**src/rtl/data_mem_port_if.sv**
```systemverilog
// ----------------------------------------------------------------------------
// data_mem_port_if
//   SRAM-like request/response bus between the data-memory port and the data
//   cache / AXI bridge. The port drives the request side (master); the cache or
//   bridge answers with addr_ok / data_ok / rdata (slave).
//
//   Signals
//     req      master->slave  request valid, held until addr_ok
//     wr       master->slave  1 = write
//     wstrb    master->slave  byte write enables (DATA_W/8)
//     addr     master->slave  byte address (ADDR_W)
//     wdata    master->slave  store data (DATA_W)
//     addr_ok  slave->master  request accepted this cycle (meaningful only with req)
//     data_ok  slave->master  read data / write ack this cycle
//     rdata    slave->master  read data, valid with data_ok on reads
// ----------------------------------------------------------------------------
interface data_mem_port_if #(
  parameter int ADDR_W = 32,
  parameter int DATA_W = 32
);
  logic                  req;
  logic                  wr;
  logic [DATA_W/8-1:0]   wstrb;
  logic [ADDR_W-1:0]     addr;
  logic [DATA_W-1:0]     wdata;
  logic                  addr_ok;
  logic                  data_ok;
  logic [DATA_W-1:0]     rdata;

  modport master (
    output req, wr, wstrb, addr, wdata,
    input  addr_ok, data_ok, rdata
  );

  modport slave (
    input  req, wr, wstrb, addr, wdata,
    output addr_ok, data_ok, rdata
  );
endinterface

```
**src/rtl/data_mem_port.sv**
```systemverilog
// ----------------------------------------------------------------------------
// data_mem_port
//   Responder side of the core's data-memory interface. A single-cycle core
//   request (mem_en / mem_wstrb) is latched and run on the SRAM-like bus; the
//   pipeline is held with mem_stall until the bus completes, and load data is
//   presented in the one-cycle DONE state.
//
//   FSM: IDLE -> REQ -> (WAIT) -> DONE -> IDLE. Every output is registered
//   except mem_stall.
//
//   Ports
//     clk        rising-edge clock
//     resetn     synchronous reset, active low
//     mem_en     core request valid (held while mem_stall=1)
//     mem_wstrb  byte write enables, all-zero = read
//     mem_addr   byte address
//     mem_wdata  store data
//     mem_stall  pipeline hold
//     mem_rdata  load data, valid in DONE
//     mem_err    bus timeout pulse during DONE (0 when timeout is disabled)
//     bus        data_mem_port_if.master, SRAM-like bus
//
//   Build option: define DMEM_TIMEOUT_EN to abort a bus access that has been
//   in REQ/WAIT for TIMEOUT_CYCLES cycles (mem_err=1, mem_rdata=0).
// ----------------------------------------------------------------------------
module data_mem_port #(
  parameter int ADDR_W         = 32,
  parameter int DATA_W         = 32,
  parameter int TIMEOUT_CYCLES = 255
) (
  input  logic                clk,
  input  logic                resetn,
  input  logic                mem_en,
  input  logic [DATA_W/8-1:0] mem_wstrb,
  input  logic [ADDR_W-1:0]   mem_addr,
  input  logic [DATA_W-1:0]   mem_wdata,
  output logic                mem_stall,
  output logic [DATA_W-1:0]   mem_rdata,
  output logic                mem_err,
  data_mem_port_if.master     bus
);

  localparam int STRB_W = DATA_W / 8;

  if (TIMEOUT_CYCLES < 1 || TIMEOUT_CYCLES > 1023) begin : g_bad_timeout
    $error("data_mem_port: TIMEOUT_CYCLES must be in 1..1023");
  end

  typedef enum logic [1:0] {S_IDLE, S_REQ, S_WAIT, S_DONE} state_t;

  state_t              state_reg, state_next;
  logic                req_reg, req_next;
  logic                wr_reg, wr_next;
  logic [STRB_W-1:0]   wstrb_reg, wstrb_next;
  logic [ADDR_W-1:0]   addr_reg, addr_next;
  logic [DATA_W-1:0]   wdata_reg, wdata_next;
  logic [DATA_W-1:0]   rdata_reg, rdata_next;

`ifdef DMEM_TIMEOUT_EN
  localparam logic [9:0] TIMEOUT_LIMIT = 10'(TIMEOUT_CYCLES);
  logic [9:0] count_reg, count_next;
  logic       err_reg, err_next;
`endif

  // State and registered outputs
  always_ff @(posedge clk) begin
    if (!resetn) begin
      state_reg <= S_IDLE;
      req_reg   <= 1'b0;
      wr_reg    <= 1'b0;
      wstrb_reg <= '0;
      addr_reg  <= '0;
      wdata_reg <= '0;
      rdata_reg <= '0;
`ifdef DMEM_TIMEOUT_EN
      count_reg <= '0;
      err_reg   <= 1'b0;
`endif
    end else begin
      state_reg <= state_next;
      req_reg   <= req_next;
      wr_reg    <= wr_next;
      wstrb_reg <= wstrb_next;
      addr_reg  <= addr_next;
      wdata_reg <= wdata_next;
      rdata_reg <= rdata_next;
`ifdef DMEM_TIMEOUT_EN
      count_reg <= count_next;
      err_reg   <= err_next;
`endif
    end
  end

  // Next-state and stall logic
  always_comb begin
    state_next = state_reg;
    req_next   = req_reg;
    wr_next    = wr_reg;
    wstrb_next = wstrb_reg;
    addr_next  = addr_reg;
    wdata_next = wdata_reg;
    rdata_next = rdata_reg;
    mem_stall  = 1'b0;
`ifdef DMEM_TIMEOUT_EN
    count_next = count_reg;
    err_next   = 1'b0;
`endif

    case (state_reg)
      S_IDLE: begin
        mem_stall = mem_en;
        if (mem_en) begin
          addr_next  = mem_addr;
          wdata_next = mem_wdata;
          wstrb_next = mem_wstrb;
          wr_next    = |mem_wstrb;
          req_next   = 1'b1;
          state_next = S_REQ;
`ifdef DMEM_TIMEOUT_EN
          count_next = '0;
`endif
        end
      end
      S_REQ: begin
        mem_stall = 1'b1;
        // data_ok without addr_ok is spurious and ignored here
        if (bus.addr_ok) begin
          req_next = 1'b0;
          if (bus.data_ok) begin
            state_next = S_DONE;
            if (!wr_reg) rdata_next = bus.rdata;
          end else begin
            state_next = S_WAIT;
          end
        end
      end
      S_WAIT: begin
        mem_stall = 1'b1;
        if (bus.data_ok) begin
          state_next = S_DONE;
          if (!wr_reg) rdata_next = bus.rdata;
        end
      end
      S_DONE: begin
        // mem_en here still belongs to the op that just finished
        state_next = S_IDLE;
      end
      default: state_next = S_IDLE;
    endcase

`ifdef DMEM_TIMEOUT_EN
    // A real bus completion in the limit cycle wins over the timeout.
    if (state_reg == S_REQ || state_reg == S_WAIT) begin
      count_next = count_reg + 10'd1;
      if (state_next != S_DONE && count_next == TIMEOUT_LIMIT) begin
        state_next = S_DONE;
        req_next   = 1'b0;
        rdata_next = '0;
        err_next   = 1'b1;
      end
    end
`endif
  end

  assign bus.req   = req_reg;
  assign bus.wr    = wr_reg;
  assign bus.wstrb = wstrb_reg;
  assign bus.addr  = addr_reg;
  assign bus.wdata = wdata_reg;
  assign mem_rdata = rdata_reg;

`ifdef DMEM_TIMEOUT_EN
  assign mem_err = err_reg;
`else
  assign mem_err = 1'b0;
`endif

endmodule

```
**src/flat_wrapper.sv**
```systemverilog
// flat-port wrapper written by rule: the top's interface ports become plain ports
module data_mem_port_flat 
#(
  parameter int ADDR_W         = 32,
  parameter int DATA_W         = 32,
  parameter int TIMEOUT_CYCLES = 255
)
  (clk, resetn, mem_en, mem_wstrb, mem_addr, mem_wdata, mem_stall, mem_rdata, mem_err, bus_req, bus_wr, bus_wstrb, bus_addr, bus_wdata, bus_addr_ok, bus_data_ok, bus_rdata);
  data_mem_port_if #(.ADDR_W(ADDR_W), .DATA_W(DATA_W)) bus_i ();
  input  logic clk;
  input  logic resetn;
  input  logic mem_en;
  input  logic [DATA_W/8-1:0] mem_wstrb;
  input  logic [ADDR_W-1:0] mem_addr;
  input  logic [DATA_W-1:0] mem_wdata;
  output logic mem_stall;
  output logic [DATA_W-1:0] mem_rdata;
  output logic mem_err;
  output wire logic [$bits(bus_i.req)-1:0] bus_req;
  output wire logic [$bits(bus_i.wr)-1:0] bus_wr;
  output wire logic [$bits(bus_i.wstrb)-1:0] bus_wstrb;
  output wire logic [$bits(bus_i.addr)-1:0] bus_addr;
  output wire logic [$bits(bus_i.wdata)-1:0] bus_wdata;
  input wire logic [$bits(bus_i.addr_ok)-1:0] bus_addr_ok;
  input wire logic [$bits(bus_i.data_ok)-1:0] bus_data_ok;
  input wire logic [$bits(bus_i.rdata)-1:0] bus_rdata;
  assign bus_req = bus_i.req;
  assign bus_wr = bus_i.wr;
  assign bus_wstrb = bus_i.wstrb;
  assign bus_addr = bus_i.addr;
  assign bus_wdata = bus_i.wdata;
  assign bus_i.addr_ok = bus_addr_ok;
  assign bus_i.data_ok = bus_data_ok;
  assign bus_i.rdata = bus_rdata;
  data_mem_port #(.ADDR_W(ADDR_W), .DATA_W(DATA_W), .TIMEOUT_CYCLES(TIMEOUT_CYCLES)) u_core (.clk(clk), .resetn(resetn), .mem_en(mem_en), .mem_wstrb(mem_wstrb), .mem_addr(mem_addr), .mem_wdata(mem_wdata), .mem_stall(mem_stall), .mem_rdata(mem_rdata), .mem_err(mem_err), .bus(bus_i));
endmodule
```
**config.mk**
```make
export PLATFORM = ihp-sg13g2
export DESIGN_NAME = data_mem_port_flat
export DESIGN_NICKNAME = d
export VERILOG_FILES = /design/src/rtl/data_mem_port_if.sv /design/src/rtl/data_mem_port.sv /design/src/flat_wrapper.sv
export SDC_FILE = /design/constraint.sdc
export NUM_CORES = 1
export LEC_CHECK = 0
export BUFFER_PORTS_ARGS = -buffer_cell sg13g2_buf_4
export CORE_MARGIN = 20
export CORE_UTILIZATION = 57
export DETAILED_ROUTE_END_ITERATION = 12
export PLACE_DENSITY = 0.91
export RECOVER_POWER = 50
export SYNTH_ARGS = -nofsm -noshare
export SYNTH_HDL_FRONTEND = slang
export SYNTH_SLANG_ARGS = --single-unit
```
**constraint.sdc**
```tcl
create_clock -name clk -period 2 [get_ports clk]
set_clock_uncertainty 0.2 [all_clocks]
set_input_delay 0.6 -clock clk [delete_from_list [all_inputs] [get_ports clk]]
set_output_delay 0.6 -clock clk [all_outputs]
set_load 0.01 [all_outputs]
```
==> flow_summary_export.csv, run 1 <==
group,metric,value,unit
status,outcome,"finished with violations",
status,violations,"fanout limit",
global_route,grt_max_degree,17,
place,gp_routability_congestion,0.601,
logic_synthesis,synth_ff_type,"dfrbpq_1",
global_route,grt_overflow,0,
routing,first_iter_violations,401,
place,hpwl,22500,µm
sta,drv_fanout,1,
logic_synthesis,synth_area_leaders,"dfrbpq_1, nand4_1, nand3_1",
clock_network,numCtsBuffers,17,
clock_network,cts_setup_buffers,0,
logic_synthesis,syn_avg_cell_area,17.4,µm²
power,ir_worst_vdd,6460,µV
floorplan,die-width,176,µm
logic_synthesis,synthCells,611,
sta,fmax,537,MHz
critical_path,cp_num_buf_inv,1,
routing,wl,27000,µm
clock_network,htree_levels,4,
floorplan,ios,209,
floorplan,die_h,176,µm
global_route,use_metal2,31.9,%
logic_synthesis,synth_most_common_cell,"dfrbpq_1",
global_route,metal3_usage,15.8,%
clock_network,root_buffer,"buf_4",
clock_network,cts_hold_buf,0,
routing,drc,0,
logic_synthesis,synth_cell_type_count,28,
logic_synthesis,ys_ff_latch,104,
global_route,grt-busiest-layer,"Metal2",
critical_path,crit_required,1.20,ns
sta,tightest_slew,0.278,ns
routing,postRouteAntennaNets,0,
floorplan,nWellTaps,0,
place,port_buffers,207,
sta,grt_setup_unrepaired,"no",
sta,fin_crit,1.86,ns
clock_network,clk_latency,0.34,ns
global_route,grt_pass1_wl,40700,µm
critical_path,critPathTopFamily,"simple AND/OR/NAND/NOR gates",
logic_synthesis,syn-cell-area,0.0106,mm²
critical_path,path_cells,"or2_2, nor2_1, a21oi_1, buf_4",
clock_network,cts_tree,"done",
sta,final-hold-violation-count,0,
logic_synthesis,ys_warn_count,1,
routing,viasPerCell,6.07,
power,p_per_area,354,mW/mm²
power,p_leak,357,nW
sta,drv_slew,0,
critical_path,slowest_stage,"dfrbpq_1",
cells_and_area,final_nets,1086,
global_route,antenna_found_initial,0,
global_route,grt_pass1_vias,5791,
sta,fin_crit_sh,93.0,%
cells_and_area,final_util,78.0,%
routing,num_vias,5988,
sta,tns,0,ns
critical_path,endpoint_kind,"output port",
critical_path,worstSetupPathType,"flip-flop to output port",
cells_and_area,antennaDiodeCount,0,
sta,relSlewSlack,88.9,%
routing,wl_per_cell,27.4,µm
worst_hold_path,min_path_type,"flip-flop to flip-flop",
critical_path,critPathLaunchType,"flip-flop",
logic_synthesis,synth_common_cells,"dfrbpq_1, nand3_1, nand4_1",
floorplan,dieArea,0.0311,mm²
cells_and_area,area_delta_synth_final,32.2,%
floorplan,row_count,35,
cells_and_area,drive_above_1_share,19.6,%
clock_network,path_clk_slew,0.04,ns
place,pre_cts_ws,0.229,ns
floorplan,core,0.0180,mm²
critical_path,arrival,1.06,ns
critical_path,cpPeakStageDelay,0.23,ns
cells_and_area,final_cells,987,
logic_synthesis,ys_seq_area_share,48.0,%
critical_path,crit_fanout,8,
routing,first_pass_iters,5,
floorplan,start_util,59.0,%
place,place_inst,962,
sta,setup_violations,0,
clock_network,cts_resized,0,
global_route,grt_usage,11.5,%
clock_network,clock_sinks,104,
job,drv_cap,0,
clock_network,cts_buffer_depth,2,
global_route,use_metal4,0.278,%
sta,fin_ws,0.139,ns
logic_synthesis,synth_top_area_share,48.0,%
logic_synthesis,synth.largest_area_cell,"dfrbpq_1",
[cell usage in the layout, fill, tap and decap left out, types with 2 or more instances in the layout]
cell type and n:
nand2b_1 2, inv_1 13, buf_2 7, o21ai_1 70, buf_4 166, nor2b_1 2
nor3_1 3, nand4_1 96, tiehi 104, a21oi_1 73, buf_8 16, or3_1 30
buf_1 151, dlygate4sd2_1 8, nor2_1 2, nand3_1 100, or3_2 2, nand2_1 32
dfrbpq_1 104
[cell families after synthesis]
kind of cell    share of synthesized area (%)
compound gates                           12.2
buf+inv                                  13.8
other cells                             0.137
simple gates                             25.8
flops                                    48.0
[final cells by class]
type / count / area [µm²]
fill: 742 / 3950
multi-input combinational: 417 / 4030
timing repair buffer: 331 / 3670
tie: 105 / 762
inverter: 5 / 27.2
clock inverter: 8 / 43.5
sequential: 104 / 5090
clock buffer: 17 / 392
[metrics by stage]
stage / area (µm²) / power, mW / hold WS [ns]
finish: 14000 / 4.97 / 0.110
floorplan: 11400 / 3.56 / 0.109
CTS: 14300 / 5.02 / 0.114
global placement: 13900 / 3.85 / 0.0974
detailed placement: 13900 / 3.89 / 0.103
global route: 14000 / 5.13 / 0.124
[worst reg2reg max path: cells and delay by family (launching register included)]
family          cells  stage delay [ns]
buf+inv             4             0.65
simple gates        1             0.18
flops               1             0.25
compound gates      2             0.19
[layer usage]
metal	vias to the layer above	part of all wire [%]	wire [µm]
Metal1	2982	-	-
Metal5	-	0.056	15
Metal2	2718	54	14500
Metal3	285	41	11100
Metal4	3	5.4	1450
[report_power, final]
| group | internal (mW) | switching [mW] |
|---|---|---|
| clock network | 0.616 | 0.521 |
| registers | 3.01 | 0.0720 |
| logic | 0.337 | 0.410 |
[worst paths after layout]
kind	from	slack (ns)	endpoint	cells past startpoint
hold reg to reg	u_core.bus.wdata[18]$_SDFFE_PN0P_	0.11	u_core.bus.wdata[18]$_SDFFE_PN0P_	2
setup / recovery	u_core.state_reg[0]$_SDFFE_PN0P_	0.14	mem_stall	4
hold / removal	u_core.bus.wdata[18]$_SDFFE_PN0P_	0.11	u_core.bus.wdata[18]$_SDFFE_PN0P_	2
setup reg to reg	u_core.state_reg[0]$_SDFFE_PN0P_	0.41	u_core.bus.wdata[13]$_SDFFE_PN0P_	7
(Power assumes the default switching activity.)
==> run 2, diff against run 1 <==
==> constraint.sdc (replaced) <==
create_clock -name clk -period 2.2 [get_ports clk]
set_clock_uncertainty 0.2 [all_clocks]
set_input_delay 0.66 -clock clk [delete_from_list [all_inputs] [get_ports clk]]
set_output_delay 0.66 -clock clk [all_outputs]
set_load 0.01 [all_outputs]
==> flow_summary_export.csv, run 2 (synthesis results as in run 1) <==
group,metric,value,unit
routing,wl_metal3,11200,µm
clock_network,cts_setup_buffers,0,
routing,viasPerCell,6.26,
critical_path,slowest_stage,"buf_1",
floorplan,ios,209,
sta,fin_crit_sh,91.0,%
global_route,grt_pass1_vias,5959,
power,ir_worst_vdd,7210,µV
worst_hold_path,whs_endpoint,"u_core.bus.wdata[22]$_SDFFE_PN0P_",
clock_network,clk_latency,0.34,ns
routing,wirelength_metal2,14600,µm
routing,drc,0,
clock_network,numCtsBuffers,17,
sta,tns,0,ns
routing,top_layer,"Metal4",
routing,wl_per_cell,28.3,µm
critical_path,r2r-start,"u_core.state_reg[0]$_SDFFE_PN0P_",
sta,drv_slew,0,
worst_hold_path,hold_depth,2,
clock_network,root_buffer,"buf_4",
power,total_power,4.51,mW
cells_and_area,area_delta_synth_final,30.9,%
cells_and_area,final_cell_mix,"buf_1, buf_4, dfrbpq_1, tiehi, nand3_1",
floorplan,start_util,59.0,%
clock_network,cts_buffer_depth,2,
routing,num_vias,6109,
critical_path,cp_num_buf_inv,2,
routing,wl,27600,µm
routing,first_iter_violations,372,
cells_and_area,antennaDiodeCount,0,
clock_network,htree_levels,4,
place,hpwl,22900,µm
critical_path,path_cells,"buf_1, nor2_1, a21oi_1, buf_4",
critical_path,arrival,1.14,ns
critical_path,cpPeakStageDelay,0.17,ns
global_route,antenna_found_initial,0,
status,outcome,"finished with violations",
critical_path,crit_required,1.34,ns
critical_path,worstSetupPathType,"input port to output port",
critical_path,r2r_slack,0.43,ns
critical_path,reg2reg_depth,7,
clock_network,cts_resized,0,
routing,postRouteAntennaNets,0,
job,drv_cap,0,
critical_path,rr_endpoint,"u_core.bus.addr[16]$_SDFFE_PN0P_",
power,p_leak,357,nW
sta,grt_setup_unrepaired,"no",
place,port_buffers,207,
critical_path,critPathLaunchType,"input port",
floorplan,core,0.0180,mm²
worst_hold_path,hp-start,"u_core.bus.wdata[22]$_SDFFE_PN0P_",
clock_network,clock_sinks,104,
cells_and_area,fillers,756,
status,violations,"fanout limit",
sta,fmax,500,MHz
floorplan,nWellTaps,0,
place,gp_routability_congestion,0.600,
sta,setup_violations,0,
cells_and_area,drive_above_1_share,17.0,%
worst_hold_path,min_path_type,"flip-flop to flip-flop",
floorplan,dieArea,0.0311,mm²
critical_path,crit_fanout,7,
clock_network,path_clk_slew,0.04,ns
routing,first_pass_iters,4,
sta,tightest_slew,0.426,ns
sta,final-hold-violation-count,0,
routing,wl_metal4,1790,µm
floorplan,die_h,176,µm
global_route,grt_overflow,0,
floorplan,die-width,176,µm
global_route,grt_usage,11.9,%
critical_path,critPathTopFamily,"buffers and inverters",
sta,relSlewSlack,83.0,%
clock_network,cts_tree,"done",
floorplan,row_count,35,
cells_and_area,final_nets,1075,
sta,drv_fanout,1,
cells_and_area,final_util,77.3,%
place,pre_cts_ws,0.300,ns
sta,fin_crit,2.00,ns
sta,fin_ws,0.198,ns
cells_and_area,final_common_cell,"buf_1",
critical_path,endpoint_kind,"output port",
global_route,grt_max_degree,17,
clock_network,cts_hold_buf,0,
power,p_per_area,324,mW/mm²
global_route,grt_pass1_wl,42200,µm
run 2: worst max-delay path by stage:
| stage | slack (ns) | to | from | cells after the start |
|---|---|---|---|---|
| 2_1_floorplan | 0.32 | mem_stall | mem_en | 4 |
| 3_3_place_gp | 0.34 | mem_stall | mem_en | 4 |
| 3_5_place_dp | 0.30 | u_core.bus.wdata[16]$_SDFFE_PN0P_ | mem_en | 7 |
| 4_1_cts | 0.33 | mem_stall | mem_en | 4 |
| 5_1_grt | 0.18 | mem_stall | mem_en | 4 |
| 6_report | 0.20 | mem_stall | mem_en | 4 |
run 2: cell type report:
class                      count  area [µm²]  area share [%]
sequential                   104        5090            36.7
multi-input combinational    417        4030            29.0
timing repair buffer         320        3540            25.5
tie                          105         762            5.49
clock buffer                  17         392            2.82
clock inverter                 8        43.5           0.314
inverter                       5        27.2           0.196
run 2: metrics by stage:
stage	std cells	area (µm²)	hold slack [ns]
4_1_cts	976	14200	0.114
5_1_grt	976	13900	0.124
3_5_place_dp	951	13800	0.103
6_report	976	13900	0.110
2_1_floorplan	714	11400	0.109
3_3_place_gp	951	13800	0.0969
run 2: metal layers:
metal	global-route usage [%]	vias to the layer above
Metal1	-	2963
Metal3	16.2	306
Metal5	0	-
Metal4	0.848	0
Metal2	32.8	2840
run 2: worst register-to-register path, stage delays in order (launching register included):
cell	delay [ns]
dfrbpq_1	0.25
or2_2	0.12
buf_1	0.17
buf_1	0.23
buf_1	0.22
buf_1	0.22
o21ai_1	0.12
a21oi_1	0.11
run 2: power by group:
part	switching, mW	internal, mW
Clock	0.477	0.560
Sequential	0.0635	2.74
Combinational	0.374	0.293
==> run 3, diff against run 2 <==
--- a/config.mk
+++ b/config.mk
@@ -10,7 +10,6 @@
 export CORE_UTILIZATION = 57
 export DETAILED_ROUTE_END_ITERATION = 12
 export PLACE_DENSITY = 0.91
-export RECOVER_POWER = 50
 export SYNTH_ARGS = -nofsm -noshare
 export SYNTH_HDL_FRONTEND = slang
 export SYNTH_SLANG_ARGS = --single-unit
==> flow_summary_export.csv, run 3 (synthesis results as in run 1) <==
group,metric,value,unit
critical_path,slowest_stage,"buf_4",
clock_network,cts_buffer_depth,2,
floorplan,core,0.0180,mm²
critical_path,critPathTopFamily,"buffers and inverters",
clock_network,clk_latency,0.34,ns
power,p_per_area,320,mW/mm²
power,p_seq_share,61.7,%
critical_path,path_cells,"buf_4, nor2_1, a21oi_1, buf_4",
place,gp_routability_congestion,0.600,
sta,tns,0,ns
clock_network,numCtsBuffers,17,
routing,first_pass_iters,4,
sta,fin_crit_sh,85.0,%
sta,tightest_slew,0.266,ns
global_route,antenna_found_initial,0,
routing,wl_per_cell,28.1,µm
critical_path,critPathLaunchType,"input port",
floorplan,ios,209,
power,ir_worst_vdd,6900,µV
sta,fin_crit,1.87,ns
clock_network,htree_levels,4,
routing,postRouteAntennaNets,0,
sta,grt_setup_unrepaired,"no",
sta,final-hold-violation-count,0,
floorplan,row_count,35,
critical_path,crit_fanout,7,
cells_and_area,final_nets,1075,
power,p_leak,354,nW
worst_hold_path,min_path_type,"flip-flop to flip-flop",
sta,drv_slew,0,
floorplan,dieArea,0.0311,mm²
global_route,grt_usage,11.9,%
status,outcome,"finished with violations",
critical_path,endpoint_kind,"output port",
power,comb_power_share,15.4,%
clock_network,cts_hold_buf,0,
sta,drv_fanout,1,
clock_network,cts_resized,0,
power,total_power,4.55,mW
job,drv_cap,0,
floorplan,start_util,59.0,%
routing,wl,27500,µm
cells_and_area,antennaDiodeCount,0,
critical_path,crit_path_frequent_cell,"buf_4",
critical_path,crit_required,1.34,ns
routing,first_iter_violations,393,
power,pwr-share-clk,22.8,%
critical_path,worstSetupPathType,"input port to output port",
critical_path,cpPeakStageDelay,0.11,ns
critical_path,arrival,1.01,ns
sta,holdWs,0.115,ns
place,port_buffers,207,
clock_network,cts_tree,"done",
routing,viasPerCell,6.22,
power,power_switching,0.920,mW
sta,relSlewSlack,89.4,%
clock_network,path_clk_slew,0.04,ns
cells_and_area,area_delta_synth_final,33.8,%
clock_network,cts_setup_buffers,0,
power,internal_power,3.63,mW
cells_and_area,final_common_cell,"buf_4",
global_route,grt_pass1_wl,42200,µm
global_route,grt_pass1_vias,5959,
cells_and_area,final_cell_mix,"buf_4, buf_1, dfrbpq_1, tiehi, nand3_1",
cells_and_area,drive_above_1_share,24.0,%
floorplan,die-width,176,µm
routing,num_vias,6067,
sta,setup_violations,0,
status,violations,"fanout limit",
routing,drc,0,
critical_path,r2r_slack,0.42,ns
clock_network,clock_sinks,104,
floorplan,nWellTaps,0,
place,hpwl,22900,µm
power,switching_share,20.2,%
sta,fmax,535,MHz
global_route,grt_max_degree,17,
global_route,grt_overflow,0,
clock_network,root_buffer,"buf_4",
cells_and_area,final_util,79.0,%
floorplan,die_h,176,µm
critical_path,cp_num_buf_inv,2,
[run 3: cell types whose count changed in the layout (fill, tap and decap cells not counted), sizes merged]
| cell | change |
|---|---|
| dlygate4sd2 | -24 |
| buf | +24 |
[run 3: power groups by stage]
stage | Sequential, mW | Combinational [mW] | Clock (mW)
2_1_floorplan | 2.84 | 0.399 | 0
5_1_grt | 2.81 | 0.764 | 1.12
6_report | 2.81 | 0.702 | 1.04
4_1_cts | 2.81 | 0.697 | 1.06
3_5_place_dp | 2.84 | 0.694 | 0
3_3_place_gp | 2.83 | 0.662 | 0
[run 3: routing by layer]
| layer | wire length (µm) | track usage [%] | up-vias |
|---|---|---|---|
| Metal5 | 0 | 0 | - |
| Metal4 | 1770 | 0.848 | 0 |
| Metal3 | 11000 | 16.2 | 294 |
| Metal2 | 14700 | 32.8 | 2810 |
| Metal1 | - | - | 2963 |
[run 3: final timing paths]
| kind | startpoint | to | cells after the start |
|---|---|---|---|
| worst max-delay path | mem_en | mem_stall | 4 |
| worst min-delay path | u_core.bus.addr[14]$_SDFFE_PN0P_ | u_core.bus.addr[14]$_SDFFE_PN0P_ | 2 |
| worst max register to register | u_core.state_reg[0]$_SDFFE_PN0P_ | u_core.bus.addr[16]$_SDFFE_PN0P_ | 7 |
| worst min register to register | u_core.bus.addr[14]$_SDFFE_PN0P_ | u_core.bus.addr[14]$_SDFFE_PN0P_ | 2 |
[run 3: layout make-up]
class / instances / area [µm²]
Timing Repair Buffer: 320 / 3840
Clock buffer: 17 / 392
Multi-Input combinational cell: 417 / 4040
Clock inverter: 8 / 43.5
Sequential cell: 104 / 5090
Tie cell: 105 / 762
Fill cell: 721 / 3770
Inverter: 5 / 34.5
[run 3: worst reg2reg max path: cells and delay by family, from the launching register on]
family | cells | stage delay [ns]
AOI/OAI and AO/OA | 2 | 0.23
buffers and inverters | 4 | 0.83
DFF | 1 | 0.26
and+or+nand+nor | 1 | 0.13
[run 3: stage by stage]
step	instances	worst slack, ns	instance area [µm²]
after CTS	976	0.332	14200
final	976	0.330	14200
after global placement	951	0.335	13800
after global routing	976	0.291	14200
after floorplan	714	0.316	11400
after detailed placement	951	0.300	13800
